[config.mk]
export PLATFORM = ihp-sg13g2
export DESIGN_NAME = axi_lite_ctrl_slave
export DESIGN_NICKNAME = d
export VERILOG_FILES = /design/src/rtl/axi_lite_ctrl_slave.sv
export SDC_FILE = /design/constraint.sdc
export NUM_CORES = 1
export LEC_CHECK = 0
export BUFFER_PORTS_ARGS = -buffer_cell sg13g2_buf_4
export CORE_AREA = 18 18 427 328
export CTS_CLUSTER_DIAMETER = 30
export DETAILED_ROUTE_END_ITERATION = 7
export DIE_AREA = 0 0 445 346
export GPL_TIMING_DRIVEN = 0
export PLACE_DENSITY = 0.68
export SLEW_MARGIN = 20
export SYNTH_ARGS = -nofsm -noshare
export SYNTH_HDL_FRONTEND = slang
export SYNTH_SLANG_ARGS = --single-unit
[constraint.sdc]
create_clock -name clk -period 1.2 [get_ports clk]
set_clock_uncertainty 0.1 [all_clocks]
set_input_delay 0.18 -clock clk [delete_from_list [all_inputs] [get_ports clk]]
set_output_delay 0.18 -clock clk [all_outputs]
set_load 0.01 [all_outputs]
[src/rtl/axi_lite_ctrl_slave.sv]
// AXI4-Lite control/parameter register slave for an HLS accelerator core.
// Independent read and write channel FSMs decode CTRL, STATUS and a bank of
// NUM_PARAMS 32-bit parameter registers presented to the core as a flat bus.
module axi_lite_ctrl_slave #(
    parameter int unsigned NUM_PARAMS = 16,
    parameter int unsigned ADDR_BITS  = 8,
    parameter int unsigned PARAM_BASE = 'h10
) (
    input  logic                       clk,
    input  logic                       reset,
    input  logic [31:0]                ARADDR,
    input  logic                       ARVALID,
    output logic                       ARREADY,
    output logic [31:0]                RDATA,
    output logic [1:0]                 RRESP,
    output logic                       RVALID,
    input  logic                       RREADY,
    input  logic [31:0]                AWADDR,
    input  logic                       AWVALID,
    output logic                       AWREADY,
    input  logic [31:0]                WDATA,
    input  logic [3:0]                 WSTRB,
    input  logic                       WVALID,
    output logic                       WREADY,
    output logic [1:0]                 BRESP,
    output logic                       BVALID,
    input  logic                       BREADY,
    output logic                       ap_start,
    input  logic                       ap_ready,
    input  logic                       ap_done,
    input  logic                       ap_idle,
    output logic [32*NUM_PARAMS-1:0]   params
);

    localparam int unsigned WORD_BITS  = ADDR_BITS - 2;
    localparam int unsigned PARAM_WORD = PARAM_BASE / 4;

    typedef enum logic [1:0] {WR_ADDR, WR_DATA, WR_RESP} wr_state_t;
    typedef enum logic       {RD_ADDR, RD_DATA}          rd_state_t;

    wr_state_t            wr_state, wr_next;
    rd_state_t            rd_state, rd_next;
    logic [WORD_BITS-1:0] aw_word;
    logic [WORD_BITS-1:0] ar_word;
    logic [31:0]          param_q [NUM_PARAMS];
    logic                 done_q;
    logic [15:0]          run_count;
    logic                 busy;
    logic                 aw_fire, w_fire, b_fire, ar_fire, r_fire;
    logic                 wr_mapped, rd_mapped, ctrl_wr;
    logic [31:0]          rd_value;
    logic                 unused_addr_bits;

    // Only the word address inside the decoded window matters.
    assign ar_word = ARADDR[ADDR_BITS-1:2];
    assign busy    = ap_start | ~ap_idle;
    assign unused_addr_bits = ^{ARADDR[31:ADDR_BITS], ARADDR[1:0],
                                AWADDR[31:ADDR_BITS], AWADDR[1:0]};

    // Write channel state register.
    always_ff @(posedge clk) begin
        if (reset) wr_state <= WR_ADDR;
        else       wr_state <= wr_next;
    end

    // Write channel next state and handshake outputs; ready/valid are held low in reset.
    always_comb begin
        wr_next = wr_state;
        AWREADY = 1'b0;
        WREADY  = 1'b0;
        BVALID  = 1'b0;
        aw_fire = 1'b0;
        w_fire  = 1'b0;
        b_fire  = 1'b0;
        if (!reset) begin
            unique case (wr_state)
                WR_ADDR: begin
                    AWREADY = 1'b1;
                    aw_fire = AWVALID;
                    if (aw_fire) wr_next = WR_DATA;
                end
                WR_DATA: begin
                    WREADY = 1'b1;
                    w_fire = WVALID;
                    if (w_fire) wr_next = WR_RESP;
                end
                WR_RESP: begin
                    BVALID = 1'b1;
                    b_fire = BREADY;
                    if (b_fire) wr_next = WR_ADDR;
                end
                default: wr_next = WR_ADDR;
            endcase
        end
    end

    // Read channel state register.
    always_ff @(posedge clk) begin
        if (reset) rd_state <= RD_ADDR;
        else       rd_state <= rd_next;
    end

    // Read channel next state and handshake outputs.
    always_comb begin
        rd_next = rd_state;
        ARREADY = 1'b0;
        RVALID  = 1'b0;
        ar_fire = 1'b0;
        r_fire  = 1'b0;
        if (!reset) begin
            unique case (rd_state)
                RD_ADDR: begin
                    ARREADY = 1'b1;
                    ar_fire = ARVALID;
                    if (ar_fire) rd_next = RD_DATA;
                end
                RD_DATA: begin
                    RVALID = 1'b1;
                    r_fire = RREADY;
                    if (r_fire) rd_next = RD_ADDR;
                end
                default: rd_next = RD_ADDR;
            endcase
        end
    end

    // Address decode for both channels and the read data mux.
    always_comb begin
        wr_mapped = (aw_word == '0) || (32'(aw_word) == 32'd1);
        rd_mapped = (ar_word == '0) || (32'(ar_word) == 32'd1);
        rd_value  = '0;
        for (int unsigned i = 0; i < NUM_PARAMS; i++) begin
            if (32'(aw_word) == PARAM_WORD + i) wr_mapped = 1'b1;
            if (32'(ar_word) == PARAM_WORD + i) begin
                rd_mapped = 1'b1;
                rd_value  = param_q[i];
            end
        end
        if (ar_word == '0)
            rd_value = {29'b0, ap_idle, done_q, ap_start};
        else if (32'(ar_word) == 32'd1)
            rd_value = {run_count, 15'b0, busy};
        ctrl_wr = w_fire && (aw_word == '0) && WSTRB[0];
    end

    // Latched write address and write response code.
    always_ff @(posedge clk) begin
        if (reset) begin
            aw_word <= '0;
            BRESP   <= 2'b00;
        end else begin
            if (aw_fire) aw_word <= AWADDR[ADDR_BITS-1:2];
            if (w_fire)  BRESP   <= wr_mapped ? 2'b00 : 2'b10;
        end
    end

    // Read data/response captured at the AR handshake and held until R completes.
    always_ff @(posedge clk) begin
        if (reset) begin
            RDATA <= '0;
            RRESP <= 2'b00;
        end else if (ar_fire) begin
            RDATA <= rd_mapped ? rd_value : '0;
            RRESP <= rd_mapped ? 2'b00 : 2'b10;
        end
    end

    // Parameter registers with per-byte strobes.
    always_ff @(posedge clk) begin
        if (reset) begin
            for (int unsigned i = 0; i < NUM_PARAMS; i++) param_q[i] <= '0;
        end else if (w_fire) begin
            for (int unsigned i = 0; i < NUM_PARAMS; i++) begin
                if (32'(aw_word) == PARAM_WORD + i) begin
                    for (int unsigned b = 0; b < 4; b++) begin
                        if (WSTRB[b]) param_q[i][8*b +: 8] <= WDATA[8*b +: 8];
                    end
                end
            end
        end
    end

    // Core handshake: start set by write beats ap_ready clear; done set beats W1C.
    always_ff @(posedge clk) begin
        if (reset) begin
            ap_start  <= 1'b0;
            done_q    <= 1'b0;
            run_count <= '0;
        end else begin
            if (ctrl_wr && WDATA[0]) ap_start <= 1'b1;
            else if (ap_ready)       ap_start <= 1'b0;
            if (ap_done)                  done_q <= 1'b1;
            else if (ctrl_wr && WDATA[1]) done_q <= 1'b0;
            if (ap_done) run_count <= run_count + 16'd1;
        end
    end

    // Flatten the parameter bank onto the core-facing bus.
    always_comb begin
        params = '0;
        for (int unsigned i = 0; i < NUM_PARAMS; i++) params[32*i +: 32] = param_q[i];
    end

endmodule

[ihp-sg13g2_excerpts/config.mk]
# Some lines of ihp-sg13g2/config.mk
# A value set with ?= is a default, which the design's own settings replace.
export DONT_USE_CELLS += \
sg13g2_lgcp_1 \
sg13g2_sighold \
sg13g2_slgcp_1 \
sg13g2_dfrbp_2
export MIN_ROUTING_LAYER    ?= Metal2
export MAX_ROUTING_LAYER    ?= Metal5
[ihp-sg13g2_excerpts/tech.lef]
# Some lines of ihp-sg13g2/lef/sg13g2_tech.lef
LAYER Metal2
  TYPE ROUTING ;
  DIRECTION VERTICAL ;
  PITCH 0.48 ;
  WIDTH 0.20 ;
END Metal2
LAYER Metal3
  TYPE ROUTING ;
  DIRECTION HORIZONTAL ;
  PITCH 0.42 ;
  WIDTH 0.20 ;
END Metal3
LAYER Metal4
  TYPE ROUTING ;
  DIRECTION VERTICAL ;
  PITCH 0.48 ;
  WIDTH 0.20 ;
END Metal4
LAYER Metal5
  TYPE ROUTING ;
  DIRECTION HORIZONTAL ;
  PITCH 0.42 ;
  WIDTH 0.20 ;
END Metal5
# Some lines of ihp-sg13g2/lef/sg13g2_stdcell.lef
SITE CoreSite
  CLASS CORE ;
  SIZE 0.48 BY 3.78 ;
END CoreSite
[ihp-sg13g2_excerpts/setRC.tcl]
# Some lines of ihp-sg13g2/setRC.tcl
# Resistance in kohm and capacitance in pF, per um of wire. Final timing uses extracted values instead.
set_layer_rc -layer Metal2 -resistance 2.53519E-03 -capacitance 1.69121E-04
set_layer_rc -layer Metal3 -resistance 1.54329E-03 -capacitance 1.82832E-04
set_layer_rc -layer Metal4 -resistance 6.31424E-04 -capacitance 1.66454E-04
set_layer_rc -layer Metal5 -resistance 6.84051E-04 -capacitance 8.57431E-05
set_wire_rc -signal -resistance 2.07259E-03 -capacitance 1.73072E-04
set_wire_rc -clock -resistance 2.48603E-03 -capacitance 1.44812E-04
[ihp-sg13g2_excerpts/cells.lib]
/* Parts of the Liberty data used for synthesis and timing (excerpt, values as in the source).
   Cells: for some kinds of gate, the type with the most instances after synthesis (run 1). Some
   cells of the worst setup path after layout (run 1) are included. Delay tables are given for some
   arcs of that path, cut to the rows and columns near its slews and loads. Of an arc's conditions,
   only those that set its delay on the path are kept. Other cells, attributes and tables are
   omitted. */
/* ihp-sg13g2/lib/sg13g2_stdcell_typ_1p20V_25C.lib */
library (sg13g2_stdcell_typ_1p20V_25C) {
  delay_model : table_lookup;
  capacitive_load_unit (1,pf);
  leakage_power_unit : "1pW";
  time_unit : "1ns";
  voltage_unit : "1V";
  nom_temperature : 25;
  nom_voltage : 1.2;
  operating_conditions (sg13g2_stdcell_typ_1p20V_25C) {
    process : 1;
    temperature : 25;
    voltage : 1.2;
  }
  lu_table_template (TIMING_DELAY_7x7ds1) {
    variable_1 : input_net_transition;
    variable_2 : total_output_net_capacitance;
  }
  cell (sg13g2_buf_16) {
    area : 45.36;
    pin (X) {
      direction : "output";
      function : "A";
      timing () {
        related_pin : "A";
        timing_sense : positive_unate;
        timing_type : combinational;
        cell_fall (TIMING_DELAY_7x7ds1) {
          index_1 ("0.0186, 0.0966, 0.174");
          index_2 ("0.001, 0.3744, 0.624");
          values ( \
            "0.0631229, 0.12956, 0.165312", \
            "0.100157, 0.167888, 0.203552", \
            "0.124746, 0.194519, 0.230303" \
          );
        }
      }
    }
    pin (A) {
      direction : "input";
      capacitance : 0.0170499;
    }
  }
  cell (sg13g2_buf_8) {
    area : 23.5872;
    pin (X) {
      direction : "output";
      function : "A";
      timing () {
        related_pin : "A";
        timing_sense : positive_unate;
        timing_type : combinational;
        cell_rise (TIMING_DELAY_7x7ds1) {
          index_1 ("0.0186, 0.0966, 0.174");
          index_2 ("0.001, 0.1872, 0.312");
          values ( \
            "0.0558704, 0.128711, 0.172578", \
            "0.0936785, 0.167695, 0.211413", \
            "0.118276, 0.194256, 0.23788" \
          );
        }
      }
    }
    pin (A) {
      direction : "input";
      capacitance : 0.00856578;
    }
  }
  cell (sg13g2_dfrbpq_1) {
    area : 48.9888;
    cell_leakage_power : 510.516;
    pin (Q) {
      direction : "output";
      function : "IQ";
    }
    pin (CLK) {
      direction : "input";
      capacitance : 0.00276968;
    }
    pin (D) {
      direction : "input";
      capacitance : 0.00141962;
    }
    pin (RESET_B) {
      direction : "input";
      capacitance : 0.00508666;
    }
    ff (IQ,IQN) {
      clear : "RESET_B'";
      clocked_on : "CLK";
      next_state : "D";
    }
  }
  cell (sg13g2_dfrbpq_2) {
    area : 50.8032;
    pin (Q) {
      direction : "output";
      function : "IQ";
      timing () {
        related_pin : "CLK";
        timing_sense : non_unate;
        timing_type : rising_edge;
        cell_fall (TIMING_DELAY_7x7ds1) {
          index_1 ("0.0186, 0.0966");
          index_2 ("0.001, 0.0468");
          values ( \
            "0.166796, 0.229169", \
            "0.204373, 0.266674" \
          );
        }
      }
    }
    pin (CLK) {
      direction : "input";
      capacitance : 0.00277906;
    }
    pin (D) {
      direction : "input";
      capacitance : 0.00142328;
    }
    pin (RESET_B) {
      direction : "input";
      capacitance : 0.00513072;
    }
    ff (IQ,IQN) {
      clear : "RESET_B'";
      clocked_on : "CLK";
      next_state : "D";
    }
  }
  cell (sg13g2_mux2_1) {
    area : 18.144;
    cell_leakage_power : 246.339;
    pin (X) {
      direction : "output";
      function : "(!S*A0)+(S*A1)";
    }
    pin (A0) {
      direction : "input";
      capacitance : 0.00278055;
    }
    pin (A1) {
      direction : "input";
      capacitance : 0.00288461;
    }
    pin (S) {
      direction : "input";
      capacitance : 0.00505031;
    }
  }
  cell (sg13g2_nand2_1) {
    area : 7.2576;
    cell_leakage_power : 81.2456;
    pin (Y) {
      direction : "output";
      function : "!(A*B)";
    }
    pin (A) {
      direction : "input";
      capacitance : 0.00288593;
    }
    pin (B) {
      direction : "input";
      capacitance : 0.00297812;
    }
  }
  cell (sg13g2_nand2_2) {
    area : 10.8864;
    pin (Y) {
      direction : "output";
      function : "!(A*B)";
      timing () {
        related_pin : "B";
        timing_sense : negative_unate;
        timing_type : combinational;
        cell_fall (TIMING_DELAY_7x7ds1) {
          index_1 ("0.0186, 0.0966, 0.174");
          index_2 ("0.001, 0.0468");
          values ( \
            "0.0335398, 0.133185", \
            "0.0573555, 0.170153", \
            "0.0707263, 0.201703" \
          );
        }
      }
    }
    pin (A) {
      direction : "input";
      capacitance : 0.00559162;
    }
    pin (B) {
      direction : "input";
      capacitance : 0.00571313;
    }
  }
  cell (sg13g2_nor2_2) {
    area : 10.8864;
    pin (Y) {
      direction : "output";
      function : "!(A+B)";
      timing () {
        related_pin : "B";
        timing_sense : negative_unate;
        timing_type : combinational;
        cell_rise (TIMING_DELAY_7x7ds1) {
          index_1 ("0.0186, 0.0966");
          index_2 ("0.001, 0.0234, 0.039");
          values ( \
            "0.0310609, 0.0993172, 0.144975", \
            "0.0515849, 0.133242, 0.179925" \
          );
        }
      }
    }
    pin (A) {
      direction : "input";
      capacitance : 0.00580332;
    }
    pin (B) {
      direction : "input";
      capacitance : 0.00560432;
    }
  }
  cell (sg13g2_o21ai_1) {
    area : 9.072;
    pin (Y) {
      direction : "output";
      function : "!((A1+A2)*B1)";
      timing () {
        related_pin : "B1";
        timing_sense : negative_unate;
        timing_type : combinational;
        when : "(!A1 * A2)";
        cell_rise (TIMING_DELAY_7x7ds1) {
          index_1 ("0.0186, 0.0966");
          index_2 ("0.001, 0.0234");
          values ( \
            "0.0262113, 0.103863", \
            "0.049992, 0.147256" \
          );
        }
      }
    }
    pin (A1) {
      direction : "input";
      capacitance : 0.00337155;
    }
    pin (A2) {
      direction : "input";
      capacitance : 0.0033406;
    }
    pin (B1) {
      direction : "input";
      capacitance : 0.00320963;
    }
  }
}
The excerpt's cells in the synthesized netlist (run 1)
{"cell": "dfrbpq_1", "n": 573, "area_um2": 28070.6}
{"cell": "nand2_1", "n": 332, "area_um2": 2409.5}
{"cell": "mux2_1", "n": 304, "area_um2": 5515.8}
{"cell": "o21ai_1", "n": 304, "area_um2": 2757.9}
{"cell": "buf_8", "n": 66, "area_um2": 1556.8}
{"cell": "nor2_2", "n": 39, "area_um2": 424.6}
{"cell": "nand2_2", "n": 30, "area_um2": 326.6}
{"cell": "buf_16", "n": 15, "area_um2": 680.4}
{"cell": "other types (33)", "n": 1425, "area_um2": 14346.8}
{"cell": "total", "n": 3088, "area_um2": 56088.9}

Cell delays on the worst setup path of the routed design (run 1)
With extracted wires. A load is pins plus wire; the timer also models wire resistance, so a delay can differ from the table's value at that load.
{"block": "layout_path_start", "kind": "reg2reg", "launch_clk_at_ns": 0.4086}
{"cell": "dfrbpq_2", "arc": "CLK -> Q", "edges": "rise -> fall", "input_wire_delay_ns": 0.0000, "input_transition_ns": 0.0230, "fanout": 2, "output_load_pF": 0.0115, "cell_delay_ns": 0.1831}
{"cell": "nor2_2", "arc": "B -> Y", "edges": "fall -> rise", "input_wire_delay_ns": 0.0002, "input_transition_ns": 0.0310, "fanout": 1, "output_load_pF": 0.0113, "cell_delay_ns": 0.0666}
{"cell": "buf_8", "arc": "A -> X", "edges": "rise -> rise", "input_wire_delay_ns": 0.0002, "input_transition_ns": 0.0636, "fanout": 4, "output_load_pF": 0.0203, "cell_delay_ns": 0.0853}
{"cell": "nand4_1", "arc": "A -> Y", "edges": "rise -> fall", "input_wire_delay_ns": 0.0001, "input_transition_ns": 0.0253, "fanout": 1, "output_load_pF": 0.0362, "cell_delay_ns": 0.3390}
{"cell": "buf_8", "arc": "A -> X", "edges": "fall -> fall", "input_wire_delay_ns": 0.0018, "input_transition_ns": 0.4159, "fanout": 3, "output_load_pF": 0.0656, "cell_delay_ns": 0.2000}
{"cell": "buf_16", "arc": "A -> X", "edges": "fall -> fall", "input_wire_delay_ns": 0.0013, "input_transition_ns": 0.0532, "fanout": 3, "output_load_pF": 0.0586, "cell_delay_ns": 0.0889}
{"cell": "nor2_2", "arc": "B -> Y", "edges": "fall -> rise", "input_wire_delay_ns": 0.0040, "input_transition_ns": 0.0279, "fanout": 1, "output_load_pF": 0.0262, "cell_delay_ns": 0.1111}
{"cell": "buf_8", "arc": "A -> X", "edges": "rise -> rise", "input_wire_delay_ns": 0.0009, "input_transition_ns": 0.1230, "fanout": 3, "output_load_pF": 0.0451, "cell_delay_ns": 0.1194}
{"cell": "buf_16", "arc": "A -> X", "edges": "rise -> rise", "input_wire_delay_ns": 0.0011, "input_transition_ns": 0.0387, "fanout": 2, "output_load_pF": 0.0338, "cell_delay_ns": 0.0720}
{"cell": "buf_8", "arc": "A -> X", "edges": "rise -> rise", "input_wire_delay_ns": 0.0005, "input_transition_ns": 0.0230, "fanout": 2, "output_load_pF": 0.0128, "cell_delay_ns": 0.0626}
{"cell": "nand2_2", "arc": "B -> Y", "edges": "rise -> fall", "input_wire_delay_ns": 0.0002, "input_transition_ns": 0.0201, "fanout": 1, "output_load_pF": 0.0042, "cell_delay_ns": 0.0409}
{"cell": "o21ai_1", "arc": "B1 -> Y", "edges": "fall -> rise", "input_wire_delay_ns": 0.0000, "input_transition_ns": 0.0712, "fanout": 1, "output_load_pF": 0.0033, "cell_delay_ns": 0.0518}
{"block": "layout_path_end", "arrival_ns": 1.8398, "required_time_ns": 1.3805, "path_slack_ns": -0.4593}

==> results of run 1 <==
## per-stage QoR
| stage | instance area, sq um | hold slack, ns | total power [uW] | cells | worst slack [ns] |
|---|---|---|---|---|---|
| floorplan | 60800 | 0.183 | 27600 | 3661 | -0.0524 |
| global placement | 69000 | 0.191 | 28600 | 4229 | -0.943 |
| detailed placement | 70700 | 0.194 | 28900 | 4459 | -1.68 |
| CTS | 88900 | 0.00432 | 66700 | 4954 | -0.399 |
| global route | 90400 | 0.00988 | 68100 | 4979 | -0.515 |
| finish | 90400 | 0.0594 | 67400 | 4979 | -0.459 |
## repair_timing
action                                  in CTS  in global routing
hold endpoints to repair                   183                  0
endpoints found under the setup margin     586                591
resized for setup                          772                183
hold buffers                                47                  0
setup buffers                              141                 30
pin swaps                                  428                160
## cell type report
cell class,instances,area share
flip-flops and latches,573,0.311
clock buffers,245,0.115
plain buffers,377,0.0769
tie cells,575,0.0462
inverters,16,0.00108
repair buffers,1008,0.181
clock inverters,77,0.00550
multi-input cells,2108,0.264
## cells by family after synthesis
family / Yosys count
DFF: 573
buffers and inverters: 405
other: 2
xor gates and xnor gates: 15
AOI/OAI and AO/OA: 725
muxes: 306
and+or+nand+nor: 1062
## state kept, by name, indices dropped and copies added, names as in the netlist
name and cells:
BRESP 1, RDATA 32, RRESP 1, ap_start 1
aw_word 6, done_q 1, param_q 512, rd_state 1
run_count 16, wr_state 2
## synth_stat cells
cell / instances
or4_1: 2
or3_1: 1
and3_2: 1
nor4_1: 12
and3_1: 11
inv_4: 1
mux4_1: 2
tielo: 1
buf_2: 62
buf_1: 133
nor2b_1: 231
buf_16: 15
inv_2: 2
nor3_2: 7
inv_1: 13
nor3_1: 15
nor4_2: 4
a21oi_1: 209
nand2b_1: 151
a221oi_1: 22
and2_1: 23
dfrbpq_1: 573
mux2_1: 304
nor2b_2: 2
a22oi_1: 182
xnor2_1: 7
a21o_1: 8
xor2_1: 8
nor2_2: 39
nand3_1: 22
and4_1: 56
nand2_1: 332
tiehi: 1
nand4_1: 48
o21ai_1: 304
or2_1: 5
nor2_1: 64
buf_4: 113
buf_8: 66
nand2_2: 30
nand3b_1: 6
## tightest hold or removal path, stage by stage
cell	delay (ns)
buf_1	0.11
buf_4	0.15
nand2_2	0.05
o21ai_1	0.04
## per-layer routing
metal | up-vias | part of all wire
Metal1 | 14300 | -
Metal2 | 16000 | 0.40
Metal3 | 2814 | 0.45
Metal4 | 398 | 0.12
Metal5 | - | 0.027
## worst paths after layout
path | start | end
worst max-delay path | wr_state[1] | param_q[0][31]
worst min-delay path | WDATA[7] | param_q[0][135]
worst max register to register | wr_state[1] | param_q[0][31]
worst min register to register | RDATA[21] | RDATA[21]
## where the power goes
group	internal (uW)	switching [uW]	total, uW
registers	26100	91.6	26200
clock network	27800	9960	37800
logic	1370	2080	3450
total	55300	12100	67400
==> impl_metrics.tcl, run 1 <==
set metrics [dict create \
    synth_comb_area_leader "simple AND/OR/NAND/NOR gates" \
    grtUsagemetal3 0.356 \
    wl_per_cell_um 52.6 \
    critPathArrivalTime_ns 1.84 \
    cp_slowest_cell "nand4_1" \
    io_pins 664 \
    hold_path_class "input port to flip-flop" \
    drv_fanout 1 \
    clk_pin_slew_worst_paths_ns 0.02 \
    final_cell_mix "646 x buf_4, 573 x tiehi, 563 x dfrbpq_1" \
    setup_ws_ns -0.459 \
    rows 81 \
    crit_type "flip-flop to flip-flop" \
    maxCapViolations 0 \
    htreeDepth 5 \
    path_buf_inv 6 \
    critPathCaptureType "flip-flop" \
    mostFrequentLayoutCell "buf_4" \
    multi_input_area_sq_um 23800 \
    yosys.area.top_type "dfrbpq_1" \
    die-area_sq_um 154000 \
    final_util 0.723 \
    r2r_slack_ns -0.46 \
    dp_hpwl_mm 207 \
    drtPass1Iterations 5 \
    whs_path_depth 4 \
    grt-busiest-layer "Metal2" \
    ant_nets 0 \
    yosysWarnings 1 \
    die_h_um 346 \
    cts_root_buf "buf_16" \
    synth_compound_area_frac 0.126 \
    finalSetupViolations 564 \
    grt_max_degree 17 \
    drv_slew 0 \
    reg2reg_depth 11 \
    hold_viol 0 \
    clkSinkCount 573 \
    vias_per_cell 6.73 \
    seq_area_sq_um 28100 \
    synth_area_sq_um 56100 \
    fin_crit_ns 1.66 \
    initial_core_util 0.449 \
    grtUsagemetal2 0.435 \
    worst_slew_pin_slew_ns 0.506 \
    outcome "complete, but fails checks" \
    ir_drop_uv 23500 \
    fmax_ghz 0.603 \
    antenna_found_initial 2 \
    power_density_nw_per_um2 746 \
    nNetsFinal 4979 \
    wl_metal2_mm 104 \
    fin_crit_sh 1.38 \
    syn_to_final_growth_pct 61.2 \
    drc 0 \
    gp_congestion 0.590 \
    synth-simple-area-share 0.172 \
    gr-usage-metal4 0.0476 \
    crit_family "buffers and inverters" \
    antennaDiodeCount 0 \
    routed_wirelength_mm 262 \
    yosysSeqAreaShare 0.500 \
    drt_iter0_drc 4116 \
    cp-start-kind "flip-flop" \
    grt_pass1_vias 31300 \
    synth.distinct_cells 41 \
    max-slew-margin-rel 0.798 \
    io_buffers 568 \
    vias 33500 \
    critical_path_depth 11 \
    cp_data_required_time_ns 1.38 \
    synth_cells 3088 \
    clock_latency_ns 0.42 \
    synth_top_area_frac 0.500 \
    worst_path_most_repeated_cell "buf_8" \
    fillers 5177 \
    synth-xor-area-share 0.00388 \
    grt_first_pass_wirelength_mm 337 \
    wl_metal4_mm 32.0 \
    fin_tns_setup_ns -160.82 \
    syn_avg_cell_area_sq_um 18.2 \
    clock_path_buffers 4 \
    core_sq_um 125000 \
    violations "max-fanout violations, negative setup slack" \
    die_w_um 445 \
    synth-seq-cells 573 \
    tap_cells 0 \
    power_leakage_uw 3.21 \
    drive_gt1_frac 0.348 \
    grt_setup_unrepaired "yes" \
    slowest_delay_ns 0.34 \
    cts_inserted_buffers 210 \
    synth.area.top_cells "dfrbpq_1 50%, mux2_1 9.8%, o21ai_1 4.9%, nand2_1 4.3%, nor2b_1 3.7%" \
    route.metal3.wl_mm 119 \
    cp_cell_sequence "nor2_2 > buf_8 > nand4_1 > buf_8 > buf_16 > nor2_2 > buf_8 > buf_16 > buf_8 > nand2_2 > o21ai_1" \
    synth_mux_area_frac 0.0997 \
    path_max_fanout 4 \
    grtUsageTotal 0.212 \
    overflow 0 \
    cts_tree "done" \
]
(Power assumes the default switching activity.)
==> inputs of run 2 (changes only) <==
--- a/config.mk
+++ b/config.mk
@@ -12,7 +12,8 @@
 export DIE_AREA = 0 0 445 346
 export GPL_TIMING_DRIVEN = 0
 export PLACE_DENSITY = 0.68
-export SLEW_MARGIN = 20
+export SKIP_CTS_REPAIR_TIMING = 1
+export SLEW_MARGIN = 15
 export SYNTH_ARGS = -nofsm -noshare
 export SYNTH_HDL_FRONTEND = slang
 export SYNTH_SLANG_ARGS = --single-unit
==> impl_metrics.tcl, run 2 (synthesis gave the netlist of run 1 again) <==
set metrics [dict create \
    worst_path_most_repeated_cell "buf_8" \
    dp_hpwl_mm 207 \
    final_cell_mix "649 x buf_4, 573 x tiehi, 562 x dfrbpq_1" \
    gp_congestion 0.590 \
    vias_per_cell 6.63 \
    fin_crit_ns 1.67 \
    die_h_um 346 \
    clock_path_buffers 4 \
    fin_tns_setup_ns -159.90 \
    max-slew-margin-rel 0.792 \
    drtPass1Iterations 6 \
    place_ws_ns -1.68 \
    drv_fanout 1 \
    wl_per_cell_um 52.2 \
    route.metal3.wl_mm 120 \
    cts_root_buf "buf_16" \
    rows 81 \
    cp_slowest_cell "nand4_1" \
    hold_viol 0 \
    ir_drop_uv 26200 \
    ant_nets 0 \
    power_leakage_uw 3.27 \
    cts_tree "done" \
    cts_inserted_buffers 210 \
    wl_metal4_mm 29.7 \
    worst_slew_pin_slew_ns 0.523 \
    cp_cell_sequence "nor2_2 > buf_8 > nand4_1 > buf_8 > buf_8 > buf_16 > buf_8 > buf_16 > o21ai_1 > a21oi_1" \
    outcome "complete, but fails checks" \
    io_pins 664 \
    grt_first_pass_wirelength_mm 323 \
    wl_metal2_mm 103 \
    grt_pass1_vias 30000 \
    routed_wirelength_mm 259 \
    antennaDiodeCount 0 \
    die_w_um 445 \
    violations "max-fanout violations, negative setup slack" \
    path_max_fanout 8 \
    hold_path_class "input port to flip-flop" \
    die-area_sq_um 154000 \
    top_regs "param_q x512, RDATA x32, run_count x16" \
    largest_reg_flops 512 \
    initial_core_util 0.449 \
    critPathCaptureType "flip-flop" \
    cp-start-kind "flip-flop" \
    fillers 5368 \
    grtUsageTotal 0.203 \
    drt_iter0_drc 3761 \
    drc 0 \
    instances_no_fill 4951 \
    clk_pin_slew_worst_paths_ns 0.02 \
    clock_latency_ns 0.41 \
    grt_setup_unrepaired "yes" \
    drv_slew 0 \
    top_layer "Metal5" \
    critPathArrivalTime_ns 1.84 \
    core_sq_um 125000 \
    setup_ws_ns -0.470 \
    cp_data_required_time_ns 1.37 \
    htreeDepth 5 \
    io_buffers 568 \
    mostFrequentLayoutCell "buf_4" \
    top_register "param_q" \
    r2r_slack_ns -0.47 \
    slowest_delay_ns 0.36 \
    power_density_nw_per_um2 761 \
    nNetsFinal 4951 \
    dp_cells 4459 \
    fmax_ghz 0.599 \
    vias 32800 \
    finalSetupViolations 567 \
    crit_type "flip-flop to flip-flop" \
    overflow 0 \
    antenna_found_initial 2 \
    tap_cells 0 \
    grt_max_degree 17 \
    syn_to_final_growth_pct 57.5 \
    maxCapViolations 0 \
    fin_crit_sh 1.39 \
    clkSinkCount 573 \
    drive_gt1_frac 0.316 \
]
run 2: cell types whose count changed in the layout (fill, tap and decap cells not counted), moves of 13 or more:
cell           previous run  this run
nand2_2                 202       124
a21oi_1                 118       158
nand2_1                 160       238
buf_8                   235       222
dlygate4sd3_1            46        64
a21oi_2                  91        51
buf_16                  336       302
run 2: routing by layer:
| layer | up-vias | track usage |
|---|---|---|
| Metal1 | 14200 | - |
| Metal2 | 15800 | 0.423 |
| Metal3 | 2495 | 0.348 |
| Metal4 | 279 | 0.0360 |
| Metal5 | - | 0.0131 |
run 2: critical path, delay by kind of cell (launching register included):
kind	cells	cell delay (ns)
buffers and inverters	6	0.61
AND/OR/NAND/NOR	2	0.42
flip-flops	1	0.19
AO/OA/AOI/OAI	2	0.20
run 2: through the flow:
step,instance area (sq um),total power [uW],utilization,hold slack (ns)
after floorplan,60800,27600,-,0.183
after global placement,69000,28600,0.552,0.191
after detailed placement,70700,28900,0.565,0.194
after CTS,81500,66000,0.652,-0.179
after global routing,88400,68000,0.707,-0.0112
final,88400,67200,0.707,0.0282
run 2: path summary, 6_finish.rpt:
path,startpoint,endpoint,cells after the start
worst min register to register,RDATA[23],RDATA[23],2
worst min-delay path,WDATA[1],param_q[1][161],3
worst max register to register,wr_state[1],param_q[1][146],10
worst max-delay path,wr_state[1],param_q[1][146],10
run 2: report_power, final:
part           internal [uW]  switching, uW
combinational           1290           2020
sequential             26100           93.0
clock                  27800           9920
run 2: layout make-up:
cell class / count / area, sq um / area share
buffer: 383 / 6770 / 0.0767
clock buffer: 245 / 10400 / 0.117
clock inverter: 77 / 497 / 0.00563
timing repair buffer: 974 / 15000 / 0.170
sequential: 573 / 28100 / 0.318
tie: 575 / 4170 / 0.0472
inverter: 16 / 99.8 / 0.00113
multi-input combinational: 2108 / 23300 / 0.264
==> inputs of run 3 (changes only) <==
--- a/config.mk
+++ b/config.mk
@@ -5,13 +5,13 @@
 export SDC_FILE = /design/constraint.sdc
 export NUM_CORES = 1
 export LEC_CHECK = 0
-export BUFFER_PORTS_ARGS = -buffer_cell sg13g2_buf_4
 export CORE_AREA = 18 18 427 328
 export CTS_CLUSTER_DIAMETER = 30
 export DETAILED_ROUTE_END_ITERATION = 7
 export DIE_AREA = 0 0 445 346
+export DONT_BUFFER_PORTS = 1
 export GPL_TIMING_DRIVEN = 0
-export PLACE_DENSITY = 0.68
+export PLACE_DENSITY = 0.6
 export SKIP_CTS_REPAIR_TIMING = 1
 export SLEW_MARGIN = 15
 export SYNTH_ARGS = -nofsm -noshare
==> constraint.sdc (replaced) <==
create_clock -name clk -period 1.9 [get_ports clk]
set_clock_uncertainty 0.1 [all_clocks]
set_input_delay 0.285 -clock clk [delete_from_list [all_inputs] [get_ports clk]]
set_output_delay 0.285 -clock clk [all_outputs]
set_load 0.01 [all_outputs]
==> impl_metrics.tcl, run 3 (synthesis gave the netlist of run 1 again) <==
set metrics [dict create \
    outcome "complete, but fails checks" \
    violations "max-fanout violations, negative setup slack" \
    critPathCaptureType "flip-flop" \
    fin_crit_sh 1.05 \
    critPathArrivalTime_ns 2.17 \
    r2r_slack_ns -0.02 \
    overflow 0 \
    design_area_sq_um 73800 \
    largest_reg_flops 512 \
    power_leakage_uw 3.79 \
    drive_gt1_frac 0.165 \
    clkSinkCount 573 \
    grt_setup_unrepaired "no" \
    dp_hpwl_mm 205 \
    io_buffers 0 \
    holdWs_ns 0.0749 \
    antenna_found_initial 3 \
    whs_path_depth 3 \
    io_pins 664 \
    die-area_sq_um 154000 \
    route.metal3.wl_mm 119 \
    htreeDepth 5 \
    grtUsageTotal 0.203 \
    fillers 6459 \
    core_sq_um 125000 \
    cp_data_required_time_ns 2.08 \
    drv_slew 0 \
    clk_pin_slew_worst_paths_ns 0.02 \
    drv_fanout 1 \
    ir_drop_uv 13400 \
    max-slew-margin-rel 0.706 \
    hp-start "WDATA[4]" \
    wl_per_cell_um 58.5 \
    power_density_nw_per_um2 575 \
    r2r_end "RDATA[15]" \
    die_h_um 346 \
    vias 29900 \
    top_regs "param_q x512, RDATA x32, run_count x16" \
    syn_to_final_growth_pct 31.6 \
    hold_path_class "input port to flip-flop" \
    drc 0 \
    maxCapViolations 0 \
    nNetsFinal 4250 \
    r2r-start "rd_state" \
    grt_pass1_vias 27600 \
    setup_ws_ns -0.0919 \
    drtPass1Iterations 5 \
    seq_area_sq_um 28100 \
    gp_congestion 0.572 \
    initial_core_util 0.449 \
    final_util 0.590 \
    fin_tns_setup_ns -0.467 \
    cts_root_buf "buf_16" \
    clock_latency_ns 0.42 \
    cts_inserted_buffers 214 \
    drt_iter0_drc 3643 \
    final_cell_mix "573 x dfrbpq_1, 573 x tiehi, 332 x nand2_1" \
    vias_per_cell 7.00 \
    fin_crit_ns 1.99 \
    grt_first_pass_wirelength_mm 317 \
    wl_metal4_mm 24.9 \
    holdPathEnd "param_q[1][100]" \
    worst_slew_pin_slew_ns 0.736 \
    fmax_ghz 0.502 \
    path_max_fanout 8 \
    hold_viol 0 \
    placedInstanceArea_sq_um 61900 \
    cp-start-kind "input port" \
    cts_tree "done" \
    rows 81 \
    wl_metal2_mm 101 \
    grt_max_degree 17 \
    crit_type "input port to flip-flop" \
    multi_input_area_sq_um 22500 \
    routed_wirelength_mm 250 \
    reg2reg_depth 8 \
    die_w_um 445 \
    tap_cells 0 \
    clock_path_buffers 4 \
    top_register "param_q" \
    finalSetupViolations 16 \
    ant_nets 0 \
]
==> run 3: per-layer routing <==
layer	vias to the layer above	track usage	share of wire
Metal2	14700	0.425	0.40
Metal5	-	0.0123	0.021
Metal1	12900	-	-
Metal4	253	0.0248	0.10
Metal3	2146	0.355	0.48
==> run 3: per-stage QoR <==
| step | std cells | worst slack [ns] | total power (uW) |
|---|---|---|---|
| finish | 4271 | -0.0919 | 42500 |
| global route | 4271 | 0.000177 | 43000 |
| CTS | 4236 | -0.716 | 42200 |
| detailed placement | 3891 | -1.17 | 18100 |
| global placement | 3661 | -0.234 | 18000 |
| floorplan | 3661 | 0.494 | 17400 |
==> run 3: area by class of cell <==
type	instances	area share
Clock buffer	243	0.142
Sequential cell	573	0.380
Tie cell	575	0.0565
Antenna cell	2	0.000147
Buffer	389	0.0732
Clock inverter	102	0.00951
Timing Repair Buffer	263	0.0315
Multi-Input combinational cell	2108	0.305
Inverter	16	0.00133
==> run 3: worst max path at each step <==
stage,slack (ns),startpoint,to,cells past startpoint
4_1_cts,-0.72,ARADDR[4],RDATA[8],12
5_1_grt,0.0002,wr_state[0],param_q[1][142],10
3_5_place_dp,-1.17,ARADDR[4],RDATA[8],12
3_3_place_gp,-0.23,ARADDR[5],RDATA[14],7
6_report,-0.09,ARADDR[4],RDATA[14],10
2_1_floorplan,0.49,reset,param_q[0][200],9
==> run 3: where the power goes <==
part	switching (uW)	total [uW]	internal, uW
combinational	1140	1580	444
clock	6460	24300	17900
sequential	93.3	16600	16500
==> run 3: worst max-delay path: stages <==
cell and delay [ns]:
buf_8 0.05, buf_1 0.15, buf_4 0.17, buf_4 0.18
buf_1 0.26, buf_1 0.43, nand4_1 0.24, o21ai_1 0.16
nor4_2 0.12, a22oi_1 0.10
